$ cat config.mk
export PLATFORM = asap7
export DESIGN_NAME = multicycle_main_control_flat
export DESIGN_NICKNAME = d
export VERILOG_FILES = /design/src/rtl/multicycle_main_control_if.sv /design/src/rtl/multicycle_main_control.sv /design/src/flat_wrapper.sv
export SDC_FILE = /design/constraint.sdc
export NUM_CORES = 1
export LEC_CHECK = 0
export BUFFER_PORTS_ARGS = -buffer_cell BUFx2_ASAP7_75t_R
export CORE_AREA = 1 1 13.3 13.5
export CORNER = TC
export CTS_CLUSTER_DIAMETER = 50
export DETAILED_ROUTE_END_ITERATION = 12
export DIE_AREA = 0 0 14.3 14.5
export HOLD_SLACK_MARGIN = 12.0
export SYNTH_ARGS = -nofsm -noshare
export SYNTH_HDL_FRONTEND = slang
export SYNTH_SLANG_ARGS = --single-unit
$ cat constraint.sdc
# times in ps, capacitances in fF
create_clock -name clk -period 850 [get_ports clk]
set_clock_uncertainty 15 [all_clocks]
set_input_delay 85 -clock clk [delete_from_list [all_inputs] [get_ports clk]]
set_output_delay 85 -clock clk [all_outputs]
set_load 1 [all_outputs]
$ cat src/rtl/multicycle_main_control_if.sv
// Control bundle between the multi-cycle main controller and its datapath/memory.
// No logic: signal grouping only. The controller side uses 'master'.
// Handshake: mem_req is held until mem_ready; the datapath side supplies start/opcode/mem_ready.
interface multicycle_main_control_if #(
    parameter int CNT_W = 32
);
    logic             start;
    logic [6:0]       opcode;
    logic             mem_ready;
    logic             mem_req;
    logic             mem_we;
    logic             adr_src;
    logic             ir_write;
    logic             pc_write;
    logic             branch;
    logic             jump;
    logic [1:0]       alu_src_a;
    logic [1:0]       alu_src_b;
    logic [1:0]       alu_op;
    logic [1:0]       result_src;
    logic             reg_write;
    logic             illegal_op;
    logic             mem_timeout;
    logic [3:0]       state_o;
    logic [CNT_W-1:0] retired;

    modport master (
        input  start, opcode, mem_ready,
        output mem_req, mem_we, adr_src, ir_write, pc_write, branch, jump,
               alu_src_a, alu_src_b, alu_op, result_src, reg_write,
               illegal_op, mem_timeout, state_o, retired
    );

    modport slave (
        output start, opcode, mem_ready,
        input  mem_req, mem_we, adr_src, ir_write, pc_write, branch, jump,
               alu_src_a, alu_src_b, alu_op, result_src, reg_write,
               illegal_op, mem_timeout, state_o, retired
    );
endinterface

$ cat src/rtl/multicycle_main_control.sv
// Multi-cycle RV32I main control FSM: sequences fetch/decode/execute/memory/writeback.
// Latency: one state per cycle; memory states stall until mem_ready or MEM_TIMEOUT cycles.
// Backpressure: mem_req held while mem_ready=0; timeout traps until reset_n.
module multicycle_main_control #(
    parameter int MEM_TIMEOUT  = 16,
    parameter bit SUPPORT_JALR = 1'b1,
    parameter int CNT_W        = 32
) (
    input logic                       clk,
    input logic                       reset_n,
    multicycle_main_control_if.master bus
);

    typedef enum logic [3:0] {
        S_IDLE      = 4'd0,
        S_FETCH     = 4'd1,
        S_DECODE    = 4'd2,
        S_MEM_ADR   = 4'd3,
        S_MEM_READ  = 4'd4,
        S_MEM_WB    = 4'd5,
        S_MEM_WRITE = 4'd6,
        S_EXEC_R    = 4'd7,
        S_EXEC_I    = 4'd8,
        S_ALU_WB    = 4'd9,
        S_BRANCH    = 4'd10,
        S_JUMP      = 4'd11,
        S_JALR_ADR  = 4'd12,
        S_TRAP      = 4'd15
    } state_t;

    typedef struct packed {
        logic       fetch;
        logic       mem_req;
        logic       mem_we;
        logic       adr_src;
        logic       pc_write;
        logic       branch;
        logic       jump;
        logic [1:0] alu_src_a;
        logic [1:0] alu_src_b;
        logic [1:0] alu_op;
        logic [1:0] result_src;
        logic       reg_write;
    } ctl_t;

    localparam logic [6:0] OP_LOAD   = 7'b0000011;
    localparam logic [6:0] OP_STORE  = 7'b0100011;
    localparam logic [6:0] OP_RTYPE  = 7'b0110011;
    localparam logic [6:0] OP_ITYPE  = 7'b0010011;
    localparam logic [6:0] OP_BRANCH = 7'b1100011;
    localparam logic [6:0] OP_JAL    = 7'b1101111;
    localparam logic [6:0] OP_JALR   = 7'b1100111;

    localparam int              WAIT_W    = $clog2(MEM_TIMEOUT);
    localparam logic [WAIT_W-1:0] WAIT_LAST = WAIT_W'(MEM_TIMEOUT - 1);

    state_t             state_q;
    state_t             state_nxt;
    logic [WAIT_W-1:0]  wait_q;
    logic [WAIT_W-1:0]  wait_nxt;
    logic [CNT_W-1:0]   retired_q;
    logic               illegal_q;
    logic               timeout_q;
    ctl_t               ctl_q;
    logic               retire;
    logic               trap_ill;
    logic               trap_to;
    logic               in_mem;

    // Moore control word for a state; 'fetch' marks the cycles where ir/pc writes follow mem_ready.
    function automatic ctl_t ctl_decode(input state_t s);
        ctl_t c;
        c = '0;
        case (s)
            S_FETCH: begin
                c.fetch      = 1'b1;
                c.mem_req    = 1'b1;
                c.alu_src_b  = 2'b10;
                c.result_src = 2'b10;
            end
            S_DECODE: begin
                c.alu_src_a = 2'b01;
                c.alu_src_b = 2'b01;
            end
            S_MEM_ADR, S_JALR_ADR: begin
                c.alu_src_a = 2'b10;
                c.alu_src_b = 2'b01;
            end
            S_MEM_READ: begin
                c.mem_req = 1'b1;
                c.adr_src = 1'b1;
            end
            S_MEM_WB: begin
                c.result_src = 2'b01;
                c.reg_write  = 1'b1;
            end
            S_MEM_WRITE: begin
                c.mem_req = 1'b1;
                c.mem_we  = 1'b1;
                c.adr_src = 1'b1;
            end
            S_EXEC_R: begin
                c.alu_src_a = 2'b10;
                c.alu_op    = 2'b10;
            end
            S_EXEC_I: begin
                c.alu_src_a = 2'b10;
                c.alu_src_b = 2'b01;
                c.alu_op    = 2'b10;
            end
            S_ALU_WB: begin
                c.reg_write = 1'b1;
            end
            S_BRANCH: begin
                c.alu_src_a = 2'b10;
                c.alu_op    = 2'b01;
                c.branch    = 1'b1;
            end
            S_JUMP: begin
                c.alu_src_a = 2'b01;
                c.alu_src_b = 2'b10;
                c.pc_write  = 1'b1;
                c.jump      = 1'b1;
            end
            default: c = '0;
        endcase
        return c;
    endfunction

    assign in_mem = (state_q == S_FETCH) || (state_q == S_MEM_READ) || (state_q == S_MEM_WRITE);

    // Next-state selection, end-of-instruction detection and memory wait/timeout tracking.
    always_comb begin
        state_nxt = state_q;
        wait_nxt  = '0;
        retire    = 1'b0;
        trap_ill  = 1'b0;
        trap_to   = 1'b0;
        case (state_q)
            S_IDLE:     if (bus.start) state_nxt = S_FETCH;
            S_FETCH:    if (bus.mem_ready) state_nxt = S_DECODE;
            S_DECODE: begin
                case (bus.opcode)
                    OP_LOAD, OP_STORE: state_nxt = S_MEM_ADR;
                    OP_RTYPE:          state_nxt = S_EXEC_R;
                    OP_ITYPE:          state_nxt = S_EXEC_I;
                    OP_BRANCH:         state_nxt = S_BRANCH;
                    OP_JAL:            state_nxt = S_JUMP;
                    OP_JALR: begin
                        if (SUPPORT_JALR) begin
                            state_nxt = S_JALR_ADR;
                        end else begin
                            state_nxt = S_TRAP;
                            trap_ill  = 1'b1;
                        end
                    end
                    default: begin
                        state_nxt = S_TRAP;
                        trap_ill  = 1'b1;
                    end
                endcase
            end
            S_MEM_ADR:  state_nxt = (bus.opcode == OP_STORE) ? S_MEM_WRITE : S_MEM_READ;
            S_MEM_READ: if (bus.mem_ready) state_nxt = S_MEM_WB;
            S_MEM_WRITE: begin
                if (bus.mem_ready) begin
                    retire    = 1'b1;
                    state_nxt = bus.start ? S_FETCH : S_IDLE;
                end
            end
            S_MEM_WB, S_ALU_WB, S_BRANCH: begin
                retire    = 1'b1;
                state_nxt = bus.start ? S_FETCH : S_IDLE;
            end
            S_EXEC_R, S_EXEC_I: state_nxt = S_ALU_WB;
            S_JALR_ADR:         state_nxt = S_JUMP;
            S_JUMP:             state_nxt = S_ALU_WB;
            S_TRAP:             state_nxt = S_TRAP;
            default:            state_nxt = S_TRAP;
        endcase
        // A ready on the last allowed cycle wins over the timeout.
        if (in_mem && !bus.mem_ready) begin
            if (wait_q == WAIT_LAST) begin
                state_nxt = S_TRAP;
                trap_to   = 1'b1;
            end else begin
                wait_nxt = wait_q + WAIT_W'(1);
            end
        end
    end

    // State, counters, sticky flags and registered Moore control word.
    always_ff @(posedge clk) begin
        if (!reset_n) begin
            state_q   <= S_IDLE;
            wait_q    <= '0;
            retired_q <= '0;
            illegal_q <= 1'b0;
            timeout_q <= 1'b0;
            ctl_q     <= '0;
        end else begin
            state_q <= state_nxt;
            wait_q  <= wait_nxt;
            ctl_q   <= ctl_decode(state_nxt);
            if (retire)   retired_q <= retired_q + CNT_W'(1);
            if (trap_ill) illegal_q <= 1'b1;
            if (trap_to)  timeout_q <= 1'b1;
        end
    end

    assign bus.mem_req     = ctl_q.mem_req;
    assign bus.mem_we      = ctl_q.mem_we;
    assign bus.adr_src     = ctl_q.adr_src;
    assign bus.ir_write    = ctl_q.fetch & bus.mem_ready;
    assign bus.pc_write    = ctl_q.pc_write | (ctl_q.fetch & bus.mem_ready);
    assign bus.branch      = ctl_q.branch;
    assign bus.jump        = ctl_q.jump;
    assign bus.alu_src_a   = ctl_q.alu_src_a;
    assign bus.alu_src_b   = ctl_q.alu_src_b;
    assign bus.alu_op      = ctl_q.alu_op;
    assign bus.result_src  = ctl_q.result_src;
    assign bus.reg_write   = ctl_q.reg_write;
    assign bus.illegal_op  = illegal_q;
    assign bus.mem_timeout = timeout_q;
    assign bus.state_o     = state_q;
    assign bus.retired     = retired_q;

endmodule

$ cat src/flat_wrapper.sv
// flat-port wrapper written by rule: the top's interface ports become plain ports
module multicycle_main_control_flat 
#(
    parameter int MEM_TIMEOUT  = 16,
    parameter bit SUPPORT_JALR = 1'b1,
    parameter int CNT_W        = 32
)
  (clk, reset_n, bus_start, bus_opcode, bus_mem_ready, bus_mem_req, bus_mem_we, bus_adr_src, bus_ir_write, bus_pc_write, bus_branch, bus_jump, bus_alu_src_a, bus_alu_src_b, bus_alu_op, bus_result_src, bus_reg_write, bus_illegal_op, bus_mem_timeout, bus_state_o, bus_retired);
  multicycle_main_control_if #(.CNT_W(CNT_W)) bus_i ();
  input logic clk;
  input logic reset_n;
  input wire logic [$bits(bus_i.start)-1:0] bus_start;
  input wire logic [$bits(bus_i.opcode)-1:0] bus_opcode;
  input wire logic [$bits(bus_i.mem_ready)-1:0] bus_mem_ready;
  output wire logic [$bits(bus_i.mem_req)-1:0] bus_mem_req;
  output wire logic [$bits(bus_i.mem_we)-1:0] bus_mem_we;
  output wire logic [$bits(bus_i.adr_src)-1:0] bus_adr_src;
  output wire logic [$bits(bus_i.ir_write)-1:0] bus_ir_write;
  output wire logic [$bits(bus_i.pc_write)-1:0] bus_pc_write;
  output wire logic [$bits(bus_i.branch)-1:0] bus_branch;
  output wire logic [$bits(bus_i.jump)-1:0] bus_jump;
  output wire logic [$bits(bus_i.alu_src_a)-1:0] bus_alu_src_a;
  output wire logic [$bits(bus_i.alu_src_b)-1:0] bus_alu_src_b;
  output wire logic [$bits(bus_i.alu_op)-1:0] bus_alu_op;
  output wire logic [$bits(bus_i.result_src)-1:0] bus_result_src;
  output wire logic [$bits(bus_i.reg_write)-1:0] bus_reg_write;
  output wire logic [$bits(bus_i.illegal_op)-1:0] bus_illegal_op;
  output wire logic [$bits(bus_i.mem_timeout)-1:0] bus_mem_timeout;
  output wire logic [$bits(bus_i.state_o)-1:0] bus_state_o;
  output wire logic [$bits(bus_i.retired)-1:0] bus_retired;
  assign bus_i.start = bus_start;
  assign bus_i.opcode = bus_opcode;
  assign bus_i.mem_ready = bus_mem_ready;
  assign bus_mem_req = bus_i.mem_req;
  assign bus_mem_we = bus_i.mem_we;
  assign bus_adr_src = bus_i.adr_src;
  assign bus_ir_write = bus_i.ir_write;
  assign bus_pc_write = bus_i.pc_write;
  assign bus_branch = bus_i.branch;
  assign bus_jump = bus_i.jump;
  assign bus_alu_src_a = bus_i.alu_src_a;
  assign bus_alu_src_b = bus_i.alu_src_b;
  assign bus_alu_op = bus_i.alu_op;
  assign bus_result_src = bus_i.result_src;
  assign bus_reg_write = bus_i.reg_write;
  assign bus_illegal_op = bus_i.illegal_op;
  assign bus_mem_timeout = bus_i.mem_timeout;
  assign bus_state_o = bus_i.state_o;
  assign bus_retired = bus_i.retired;
  multicycle_main_control #(.MEM_TIMEOUT(MEM_TIMEOUT), .SUPPORT_JALR(SUPPORT_JALR), .CNT_W(CNT_W)) u_core (.clk(clk), .reset_n(reset_n), .bus(bus_i));
endmodule
# Word-level counts from Yosys, hierarchy flattened
# Index checks and enable logic that the tools add are counted.
dict set report op_classes {
  muxes 27
  bitwise 4
  shift 0
  add_sub_neg 2
  n_mul 0
  order_cmp 0
  n_eq_ne 32
  n_reduce_logical 18
  div_mod_pow 0
}
# operator n
set op_table {}
lappend op_table {{$eq A4 B4 Y1 const B} 11}
lappend op_table {{$pmux W4 S9} 1}
lappend op_table {{$add A32 B1 Y32 const B} 1}
lappend op_table {{$eq A4 B3 Y1 const B} 8}
lappend op_table {{$mux W4} 6}
lappend op_table {{$pmux W4 S6} 1}
lappend op_table {{$eq A7 B7 Y1 const B} 3}
lappend op_table {{$eq A4 B2 Y1 const B} 4}
lappend op_table {{$pmux W2 S2} 4}
lappend op_table {{$eq A7 B6 Y1 const B} 2}
lappend op_table {{$mux W1} 13}
lappend op_table {{$reduce_or A2 Y1} 6}
lappend op_table {{$reduce_or A3 Y1} 4}
lappend op_table {{$eq A4 B1 Y1 const B} 2}
lappend op_table {{$eq A7 B2 Y1 const B} 1}
lappend op_table {{$eq A7 B5 Y1 const B} 1}
lappend op_table {{$reduce_or A7 Y1} 1}
lappend op_table {{$reduce_or A5 Y1} 1}
lappend op_table {{$add A4 B1 Y4 const B} 1}
lappend op_table {{$logic_not A4 Y1} 1}
lappend op_table {{$reduce_or A4 Y1} 1}
lappend op_table {{$logic_or A1 B1 Y1} 2}
lappend op_table {{$mux W2} 1}
lappend op_table {{$not A1 Y1} 2}
lappend op_table {{other kinds (5)} 5}
dict set report word_totals {
  out_inout_bits 54
  mem_bits_ro 0
  latchBits 0
  wordCells 99
  reg_bits 57
  in_bits 11
  ram_bits 0
  n_memories 0
}

# Depth between registers and ports, before layout
# Gate-level depths: netlist of the first run.
dict set report logic_depth {
  word_depth 9
  ltp_mapped 10
  ltp_nobuf 7
}

# Worst setup path after synthesis of the first run
# No wires, ideal clock.
dict set report synth_timing {
  kind {input -> register}
  from {in bus_mem_ready}
  to {reg u_core.retired_q[19] (netlist: u_core.bus.retired[19])}
  t_arrival_ps 318.6
  slack_ps 496.1
  setup_time_ps 20.3
  stages 9
  t_required_ps 814.7
  n_path_buf 2
  path_cell_list {BUFx2 AND2x2 AND2x2 OAI21x1 AO211x2 BUFx6f OR3x1 OR3x1 AND3x1}
}
dict set report synth_via {
  elab_chain_cells 2
}
# item line_no
set synth_lines {}
lappend synth_lines {{from (decl)} flat_wrapper.sv:14} ;# input wire logic [$bits(bus_i.mem_ready)-1:0] bus_mem_ready;
lappend synth_lines {{$mux W1} multicycle_main_control.sv:166} ;# if (bus.mem_ready) begin
lappend synth_lines {{$pmux W1 S2} multicycle_main_control.sv:139} ;# case (state_q)
lappend synth_lines {{to (signal assigned)} multicycle_main_control.sv:205} ;# if (retire) retired_q <= retired_q + CNT_W'(1);
lappend synth_lines {{to (decl)} multicycle_main_control.sv:61} ;# logic [CNT_W-1:0] retired_q;
# Every way passes these cells.
# A chain may end at the register's enable or synchronous reset.

# Worst setup path after layout of the first run
dict set report layout_timing {
  from {reg u_core.state_q[2] (netlist: u_core.bus.state_o[2])}
  to {reg u_core.retired_q[22] (netlist: u_core.bus.retired[22])}
}
dict set report layout_via {
  elab_chain_cells 3
  elab_cells_between_ends 6
  classes_between {eq/ne: 4; mux: 1; reduce/logical: 1}
}
# item line_no
set layout_lines {}
lappend layout_lines {{from (decl)} multicycle_main_control.sv:57} ;# state_t state_q;
lappend layout_lines {{from (signal assigned)} multicycle_main_control.sv:202} ;# state_q <= state_nxt;
lappend layout_lines {{$eq A4 B3 Y1 or $eq A4 B4 Y1 (tied branches)} multicycle_main_control.sv:139}
lappend layout_lines {{$reduce_or A3 Y1} multicycle_main_control.sv:139}
lappend layout_lines {{$pmux W1 S2 *} multicycle_main_control.sv:139}
# Every way passes the cells marked *; elsewhere a longest branch is shown, timed or not.

==> results of run 1 <==
## cell usage in the layout, fill, tap and decap left out, drive strengths merged, types with 10 or more instances in the layout
| cell type | netlist | layout |
|---|---|---|
| OAI21 | 18 | 18 |
| BUF | 22 | 79 |
| AND4 | 10 | 10 |
| OA21 | 17 | 17 |
| AOI21 | 12 | 12 |
| OR4 | 13 | 13 |
| XNOR2 | 12 | 12 |
| DFFHQN | 57 | 57 |
| OR3 | 14 | 14 |
| AND3 | 43 | 43 |
| AND2 | 30 | 30 |
| INV | 62 | 62 |
## critical path, delay by kind of cell, from the launching register on
family / cells / cell delay [ps]
buffers and inverters: 1 / 42
DFF: 1 / 90
and+or+nand+nor: 3 / 141
AOI/OAI and AO/OA: 3 / 82
## final cells by class
| cell class | instances | area [um2] |
|---|---|---|
| inverter | 62 | 2.73 |
| fill | 749 | 100 |
| timing repair buffer | 64 | 4.67 |
| multi-input combinational | 223 | 23.3 |
| tap | 92 | 2.68 |
| clock buffer | 15 | 1.92 |
| sequential | 57 | 16.6 |
## cells by family (layout without fill, tap and decap cells)
family                    Yosys count  count (layout)  synth area share [%]
and+or+nand+nor                   143             143                  30.6
buffers and inverters              84             141                  10.2
AOI/OAI and AO/OA                  66              66                  16.6
DFF                                57              57                  37.4
xor gates and xnor gates           14              14                  5.15
## power groups by stage
stage,combinational [W],clock [W],sequential (W)
floorplan,0.0000742,0,0.0000991
global route,0.0000841,0.0000751,0.000102
CTS,0.0000804,0.0000718,0.000101
finish,0.0000799,0.0000705,0.000102
global placement,0.0000800,0,0.000105
detailed placement,0.0000802,0,0.000105
## state kept, by name (all words and copies together) (netlist names)
name,cells
u_core.bus.adr_src,1
u_core.bus.alu_op,2
u_core.bus.alu_src_a,2
u_core.bus.alu_src_b,2
u_core.bus.branch,1
u_core.bus.illegal_op,1
u_core.bus.mem_req,1
u_core.bus.mem_timeout,1
u_core.bus.mem_we,1
u_core.bus.reg_write,1
u_core.bus.result_src,2
u_core.bus.retired,32
u_core.bus.state_o,4
u_core.ctl_q,2
u_core.wait_q,4
## stage by stage
stage | hold slack [ps] | area (um2) | cells | total power [W] | util, %
floorplan | 48.5 | 44.5 | 364 | 0.000173 | -
global placement | 50.6 | 50.0 | 498 | 0.000185 | 32.8
detailed placement | 50.8 | 50.0 | 498 | 0.000185 | 32.8
CTS | 51.0 | 51.9 | 513 | 0.000254 | 34.1
global route | 54.9 | 51.9 | 513 | 0.000261 | 34.1
finish | 52.1 | 51.9 | 513 | 0.000252 | 34.1
## worst paths after layout
kind	start	to	depth (start not counted)
setup / recovery	u_core.bus.state_o[2]	u_core.bus.retired[22]	7
setup reg to reg	u_core.bus.state_o[2]	u_core.bus.retired[22]	7
hold / removal	u_core.wait_q[3]	u_core.wait_q[3]	2
hold reg to reg	u_core.wait_q[3]	u_core.wait_q[3]	2
## metal layers
| metal | GRT usage [%] | vias to the layer above | wire length (um) |
|---|---|---|---|
| M1 | - | 1309 | - |
| M2 | 11.1 | 1674 | 351 |
| M3 | 9.96 | 172 | 406 |
| M4 | 1.77 | 45 | 62 |
| M5 | 2.53 | 0 | 37 |
| M6 | 0 | 0 | 0 |
| M7 | 0 | - | 0 |
## synth_stat cells (all sizes together)
library cell / instances / share of area [%]
NOR3: 1 / 0.66
NOR2: 9 / 1.8
OR3: 14 / 2.8
OR5: 5 / 1.3
AND4: 10 / 2.3
OR2: 7 / 1.5
OAI21: 18 / 4.7
BUF: 22 / 4.1
AOI211: 1 / 0.39
AOI21: 12 / 3.1
OA21: 17 / 3.9
DFFHQN: 57 / 37
XNOR2: 12 / 4.4
NAND3: 1 / 0.36
OA211: 7 / 1.8
AND3: 43 / 8.5
AO211: 1 / 0.52
AND5: 1 / 0.66
INV: 62 / 6.1
AO221: 1 / 0.33
AO21: 9 / 1.8
XOR2: 2 / 0.75
NAND2: 9 / 1.8
OR4: 13 / 3.2
AND2: 30 / 5.9
==> metrics.md, run 1 <==
| Metric | Value |
|---|---|
| Status | finished clean |
| Worst rel slew slack | between 40% and 50% |
| Worst-skew pair later-pin latency | 61 ps |
| Max-Cap Viols | 0 |
| First-pass DRT Iterations | 4 |
| RSZ-0062 raised after global routing | no |
| Root Driver | BUFx4 |
| Hold_buf cts | 0 |
| Critical path capture point type | flop |
| CP max-delay cell | DFFHQNx1 |
| Drt first-iter violations | 67 |
| DRC Markers | 0 |
| DR vias/cell | 6.24 |
| Worst-case clock buffer depth | 2 |
| PwrDens | ~4900 nW/um2 |
| Largest stage delay, worst path | approximately 90 ps |
| Die height | ~15 um |
| WL per Instance | about 1.7 um |
| Total grt overflow | 0 |
| Number of global-route vias before repair | between 3000 and 4000 |
| Worst setup SP type | flop |
| VDD IR max | roughly 0.0011 V |
| Hold Fails Final Rpt | 0 |
| Post_cts resized | 0 |
| Diode count | 0 |
| Synth unique cells | 33 |
| Yosys warning count | 1 |
| Avg Cell Area, Syn | ~0.12 um2 |
| Final Net Count | approximately 430 |
| Final max-slew violation count | 0 |
| All-Layer GR Usage | 5.18% |
| Starting density of the core | 29.2% |
| CTS tree | done |
| Combinational power share | 31.7% |
| Register area share after synthesis | between 30% and 40% |
| Seq pwr share | between 40% and 50% |
| Synthesized instance count | 364 |
| Critical path arrival | 422 ps |
| Worst hold path class | reg2reg |
| Tmin final | 392 ps |
| R2r setup slk | roughly 460 ps |
| WP data required | ~900 ps |
| Total negative slack | 0 ps |
| ANT nets after route | 0 |
| Internal power | about 0.00017 W |
| Worst-path maximum fanout | 13 |
| Final Cycle Share | between 40% and 50% |
| First-pass GRT wire length | about 1400 um |
| Setup WS post-layout | 458 ps |
| Port Buf Inserts | 64 |
| Placer Congestion | approximately 0.56 |
| Layout cell share with drive strength beyond 1 | between 30% and 40% |
| Layout area overhead | 16.8% |
| Die Width | roughly 14 um |
| Post-synthesis register bit count | 57 |
| Sw frac | between 30% and 40% |
| Leakage Power | approximately 50 nW |
| Clk pwr share | between 20% and 30% |
| Final setup viols | 0 |
| Die area | approximately 210 um2 |
| Crit path kind | reg2reg |
| # H-tree levels | 3 |
| Syn_nets | between 300 and 400 |
| Postcts setup bufs | 0 |
| Sw Pwr | slightly below 0.00008 W |
| Largest net degree at the start of global routing | between 40 and 50 |
| Dpl ws | about 460 ps |
| WL final | roughly 860 um |
| Worst-path cell chain | INVx1 -> AND2x2 -> OAI21x1 -> AO211x2 -> OR4x2 -> OR3x1 -> AOI21x1 |
| Top Ports | 65 |
| Vias | 3200 |
| HPWL Detailed | 664 um |
| Total CTS buffers | 9 |
| Worst slew pin tran | between 150 and 200 ps |
| Highest Clock Rate | ~2.6 GHz |
| Clk slew on worst S/H paths | approximately 20 ps |
| Mapped Area | ~44 um2 |
| Row cnt | between 40 and 50 |
| Core area | between 150 and 200 um2 |
| Clock sinks | 57 |
(Power assumes the default switching activity.)
==> run 2, diff against run 1 <==
clock period = 360 ps   (was 850 ps; I/O delays follow)
==> run 2 against run 1 <==
Critical path depth is 1 lower; sequential cell count unchanged; non-clock buffer count grew 17; first-iteration DRC count fell by 51%; global-route usage increased by 0.090 points; critical endpoint is now u_core.bus.retired[24]; routed wire length rose by 3.2%; utilization grew 1.2 points; critical path type unchanged; count of clock-buffer cells in the layout decreased by 1; largest power group unchanged.
==> metrics.md, run 2 (synthesized netlist as in run 1, its figures left out) <==
| Metric | Value |
|---|---|
| Drt first-iter violations | 33 (-51%) |
| Final Cycle Share | 97.9% (+52 points) |
| Diode count | 0 (unchanged) |
| VDD IR max | 0.00248 V (+130%) |
| RSZ-0062 raised after global routing | no |
| HPWL Detailed | 699 um (+5.2%) |
| Area post-placement | 51.4 um2 (+2.7%) |
| Row cnt | 46 (unchanged) |
| Worst slew pin tran | 134 ps (-43.7 ps) |
| Worst setup SP type | flop |
| Worst-path maximum fanout | 13 (unchanged) |
| Critical path arrival | 387 ps (-36 ps) |
| Reg2Reg Depth | 6 (-1) |
| Largest net degree at the start of global routing | 36 (-27%) |
| PwrDens | 11600 nW/um2 (+140%) |
| Largest register FFs | 32 (unchanged) |
| Layout area overhead | 20.8% |
| Number of global-route vias before repair | 3137 (+4.5%) |
| Final setup viols | 0 (unchanged) |
| Final instance area | 53.7 um2 (+3.4%) |
| Crit path kind | reg2reg |
| ANT nets after route | 0 (unchanged) |
| M4 WL | 76 um (+23%) |
| DRC Markers | 0 (unchanged) |
| Die Width | 14.3 um (unchanged) |
| Total negative slack | 0 ps (unchanged) |
| Clock sinks | 57 (unchanged) |
| Placer Congestion | 0.546 (-1.7%) |
| WP data required | 394 ps (-487 ps) |
| Status | finished clean |
| All-Layer GR Usage | 5.27% (+0.090 points) |
| First-pass DRT Iterations | 3 (-1) |
| Postcts setup bufs | 0 (unchanged) |
| Post_cts resized | 0 (unchanged) |
| Most frequent cells in the layout | 67 x BUFx2, 61 x INVx1, 57 x DFFHQNx1 |
| Die area | 207 um2 (unchanged) |
| Leakage Power | 53.8 nW (+7.2%) |
| RR Endpoint | u_core.bus.retired[24] |
| WL final | 884 um (+3.2%) |
| Total grt overflow | 0 (unchanged) |
| Reg2reg start | u_core.bus.retired[13] |
| Critical path origin | u_core.bus.retired[13] |
| Total CTS buffers | 9 (unchanged) |
| Critical path capture point type | flop |
| Die height | 14.5 um (unchanged) |
| Tmin final | 353 ps (-39.0 ps) |
| Top Ports | 65 (unchanged) |
| DR vias/cell | 6.15 (-1.4%) |
| Highest Clock Rate | 2.84 GHz (+11%) |
| First-pass GRT wire length | 1430 um (+3.6%) |
| Worst Setup EP | u_core.bus.retired[24] |
| Root Driver | BUFx4 |
| M2 wire length | 364 um (+3.7%) |
| Final max-slew violation count | 0 (unchanged) |
| Worst hold path class | in2reg |
| DR top layer | M5 |
| Core area | 152 um2 (unchanged) |
| Layout cell share with drive strength beyond 1 | 40.8% (+2.5 points) |
| Worst-case clock buffer depth | 2 (unchanged) |
| Final Net Count | 445 (+4.0%) |
| Commonest non-fill, non-tap cell in the layout | BUFx2 |
| Starting density of the core | 29.2% (unchanged) |
| Hold_buf cts | 2 (+2) |
| R2r setup slk | 7 ps (-451 ps) |
| M3 wire len | 407 um (+0.25%) |
| Worst rel slew slack | 58.3% (+14 points) |
| # H-tree levels | 3 (unchanged) |
| Worst-skew pair later-pin latency | 61 ps (about the same) |
| WL per Instance | 1.66 um (-0.35%) |
| Vias | 3267 (+2.1%) |
| Port Buf Inserts | 64 (unchanged) |
| CTS tree | done |
| Clk slew on worst S/H paths | 20 ps (about the same) |
| Max-Cap Viols | 0 (unchanged) |
| Hold Fails Final Rpt | 0 (unchanged) |
| Worst hold stages | 2 (unchanged) |
## run 2: cell types whose count changed in the layout (fill, tap and decap cells not counted)
cell / previous run / this run
BUFx3: 0 / 14
BUFx6f: 0 / 1
BUFx10: 4 / 3
INVx3: 0 / 2
BUFx24: 0 / 1
BUFx2: 65 / 67
BUFx4f: 1 / 0
## run 2: how the worst min path moves through the flow
| stage | startpoint | to | slack, ps |
|---|---|---|---|
| finish | reset_n | u_core.bus.result_src[0] | 26 |
| global route | reset_n | u_core.bus.result_src[0] | 27 |
| CTS | reset_n | u_core.bus.result_src[0] | 26 |
| detailed placement | u_core.wait_q[3] | u_core.wait_q[3] | 51 |
| global placement | u_core.wait_q[3] | u_core.wait_q[3] | 50 |
| floorplan | reset_n | u_core.ctl_q[11] | 30 |
## run 2: area by class of cell
type	instances	area [um2]
clock buffer	14	2.04
clock inverter	2	0.146
fill	743	98.5
inverter	62	2.73
multi-input combinational	223	23.3
sequential	57	16.6
tap	92	2.68
timing repair buffer	81	6.18
## run 2: critical path, cell delays in order (launching register included)
cell and delay [ps]:
DFFHQNx1 56, OR4x2 54, OR5x1 55, OR5x1 63, NOR3x2 39, XNOR2x2 36, AND2x2 19
## run 2: through the flow
step / cells / utilization [%] / setup WS [ps] / power, W / hold WS, ps
5_1_grt: 531 / 35.3 / 0.311 / 0.000642 / 27.3
4_1_cts: 531 / 35.3 / 8.65 / 0.000626 / 26.3
2_1_floorplan: 364 / - / 14.1 / 0.000409 / 30.2
3_5_place_dp: 513 / 33.7 / 7.60 / 0.000447 / 50.8
6_report: 531 / 35.3 / 7.44 / 0.000623 / 26.2
3_3_place_gp: 513 / 33.7 / 10.8 / 0.000446 / 50.2
## run 2: power breakdown
group | total (W) | internal (W) | switching, W
registers | 0.000232 | 0.000219 | 0.0000128
logic | 0.000207 | 0.0000977 | 0.000110
clock network | 0.000184 | 0.000112 | 0.0000721
## run 2: metal layers
metal	global-route usage, %	up-vias
M1	-	1346
M2	11.8	1703
M3	10.0	175
M4	1.89	43
M5	2.02	0
M6	0	0
M7	0	-
==> run 3, diff against run 2 <==
PLACE_DENSITY = 0.49   (was unset)
==> run 3 against run 2 <==
Final cell count up 0.19%; count of clock-buffer cells in the layout did not move; non-clock buffer count increased by 1; utilization fell by 0.41 points; critical endpoint unchanged; die area unchanged; via count is 0.46% lower; sequential cell count is the same; sequential power is essentially flat; global-route usage is 0.23 points higher; routed wire length grew 4.2%; final area is 1.2% lower; fmax up 1.2%.
==> metrics.md, run 3 (synthesized netlist as in run 1, its figures left out) <==
| Metric | Value |
|---|---|
| Status | finished clean |
| PwrDens | 10800 nW/um2 (-6.6%) |
| Most frequent cells in the layout | 68 x BUFx2, 61 x INVx1, 57 x DFFHQNx1 |
| Layout cell share with drive strength beyond 1 | 40.9% (+0.13 points) |
| Commonest non-fill, non-tap cell in the layout | BUFx2 |
| Post_cts resized | 0 (unchanged) |
| Clock sinks | 57 (unchanged) |
| Fin Hold WS | 23.1 ps (-3.13 ps) |
| Die Width | 14.3 um (unchanged) |
| Worst-case clock buffer depth | 2 (unchanged) |
| Combinational power share | 36.7% (+3.4 points) |
| First-pass DRT Iterations | 2 (-1) |
| Total negative slack | 0 ps (unchanged) |
| # H-tree levels | 3 (unchanged) |
| Worst-skew pair later-pin latency | 62 ps (about the same) |
| CTS tree | done |
| Clk slew on worst S/H paths | 20 ps (about the same) |
| Reg area | 16.6 um2 (unchanged) |
| Die area | 207 um2 (unchanged) |
| Root Driver | BUFx4 |
| Total CTS buffers | 9 (unchanged) |
| Core area | 152 um2 (unchanged) |
| Worst slew pin tran | 126 ps (-7.88 ps) |
| Tmin final | 348 ps (-4.18 ps) |
| Non-filler cells, final | 532 (+0.19%) |
| Worst-path maximum fanout | 13 (unchanged) |
| Leakage Power | 52.6 nW (-2.2%) |
| Die height | 14.5 um (unchanged) |
| Worst rel slew slack | 60.7% (+2.5 points) |
| Critical path capture point type | flop |
| Vias | 3252 (-0.46%) |
| Hold Fails Final Rpt | 0 (unchanged) |
| Final setup viols | 0 (unchanged) |
| Reg2reg start | u_core.bus.retired[13] |
| Final Cycle Share | 96.8% (-1.2 points) |
| ANT nets after route | 0 (unchanged) |
| Crit path kind | reg2reg |
| Internal power | 0.000381 W (-11%) |
| Top Ports | 65 (unchanged) |
| DR vias/cell | 6.11 (-0.65%) |
| Largest register FFs | 32 (unchanged) |
| HPWL Detailed | 714 um (+2.2%) |
| Number of global-route vias before repair | 2986 (-4.8%) |
| Clk pwr share | 23.5% (-6.0 points) |
| Sw frac | 33.6% (+2.4 points) |
| Placed cell count | 515 (+0.39%) |
| Largest net degree at the start of global routing | 33 (-8.3%) |
| Drt first-iter violations | 41 (+24%) |
| Diode count | 0 (unchanged) |
| Final core occ | 34.9% (-0.41 points) |
| Max-Cap Viols | 0 (unchanged) |
| Final max-slew violation count | 0 (unchanged) |
| RSZ-0062 raised after global routing | no |
| Layout area overhead | 19.4% |
| Fill cell count | 774 (+4.2%) |
| Highest Clock Rate | 2.87 GHz (+1.2%) |
| Placer Congestion | 0.520 (-4.8%) |
| Hold_buf cts | 0 (-2) |
| Worst setup SP type | flop |
| Port Buf Inserts | 64 (unchanged) |
| Sw Pwr | 0.000193 W (-0.64%) |
| Worst hold path class | in2reg |
| Final Net Count | 446 (+0.22%) |
| Starting density of the core | 29.2% (unchanged) |
| Critical path origin | u_core.bus.retired[13] |
| Critical path arrival | 382 ps (-5 ps) |
| Seq pwr share | 39.9% (+2.7 points) |
| Area of the multi-input gates | 23.3 um2 (unchanged) |
| First-pass GRT wire length | 1450 um (+1.3%) |
| Hold_sp | reset_n |
| WL per Instance | 1.73 um (+4.0%) |
| All-Layer GR Usage | 5.50% (+0.23 points) |
| WL final | 921 um (+4.2%) |
| VDD IR max | 0.00236 V (-5.0%) |
| Row cnt | 46 (unchanged) |
| Total grt overflow | 0 (unchanged) |
| WP data required | 393 ps (about the same) |
| Postcts setup bufs | 0 (unchanged) |
| DRC Markers | 0 (unchanged) |
[run 3: cell types whose count changed in the layout (fill, tap and decap cells not counted)]
cell / delta
BUFx2: +1
BUFx24: -1
BUFx4f: +2
BUFx6f: -1
BUFx3: +3
BUFx10: -3
[run 3: layer usage]
| layer | global-route usage [%] | routed length (um) | vias to the layer above |
|---|---|---|---|
| M7 | 0 | 0 | - |
| M6 | 0 | 0 | 0 |
| M5 | 2.17 | 35 | 0 |
| M4 | 2.34 | 61 | 43 |
| M3 | 9.71 | 408 | 127 |
| M2 | 12.8 | 414 | 1736 |
| M1 | - | - | 1346 |
[run 3: final cells by class]
cell class,count,share of cell area (%)
multi-input combinational,223,43.9
clock buffer,14,2.58
tap,92,5.05
clock inverter,2,0.275
timing repair buffer,82,11.7
sequential,57,31.3
inverter,62,5.14
[run 3: power by group through the flow]
stage               sequential (W)  clock, W  combinational (W)
finish                    0.000229  0.000135           0.000211
global route              0.000230  0.000145           0.000221
CTS                       0.000229  0.000138           0.000211
detailed placement        0.000237         0           0.000211
global placement          0.000237         0           0.000211
floorplan                 0.000234         0           0.000175
[run 3: final timing paths]
check	endpoint	slack (ps)	cells past startpoint
min	u_core.bus.result_src[0]	23	2
max reg2reg	u_core.bus.retired[24]	12	6
max	u_core.bus.retired[24]	12	6
min reg2reg	u_core.wait_q[3]	51	2
[run 3: worst max-delay path, stage by stage, from the launching register on]
cell	delay [ps]
DFFHQNx1	55
OR4x2	53
OR5x1	53
OR5x1	62
NOR3x2	39
XNOR2x2	36
AND2x2	20
[run 3: stage by stage]
stage / total power (W) / instance area (um2) / worst slack, ps
2_1_floorplan: 0.000409 / 44.5 / 14.1
3_3_place_gp: 0.000448 / 51.5 / 18.9
3_5_place_dp: 0.000448 / 51.5 / 14.8
4_1_cts: 0.000579 / 53.0 / 12.0
5_1_grt: 0.000596 / 53.1 / 3.31
6_report: 0.000575 / 53.1 / 11.6
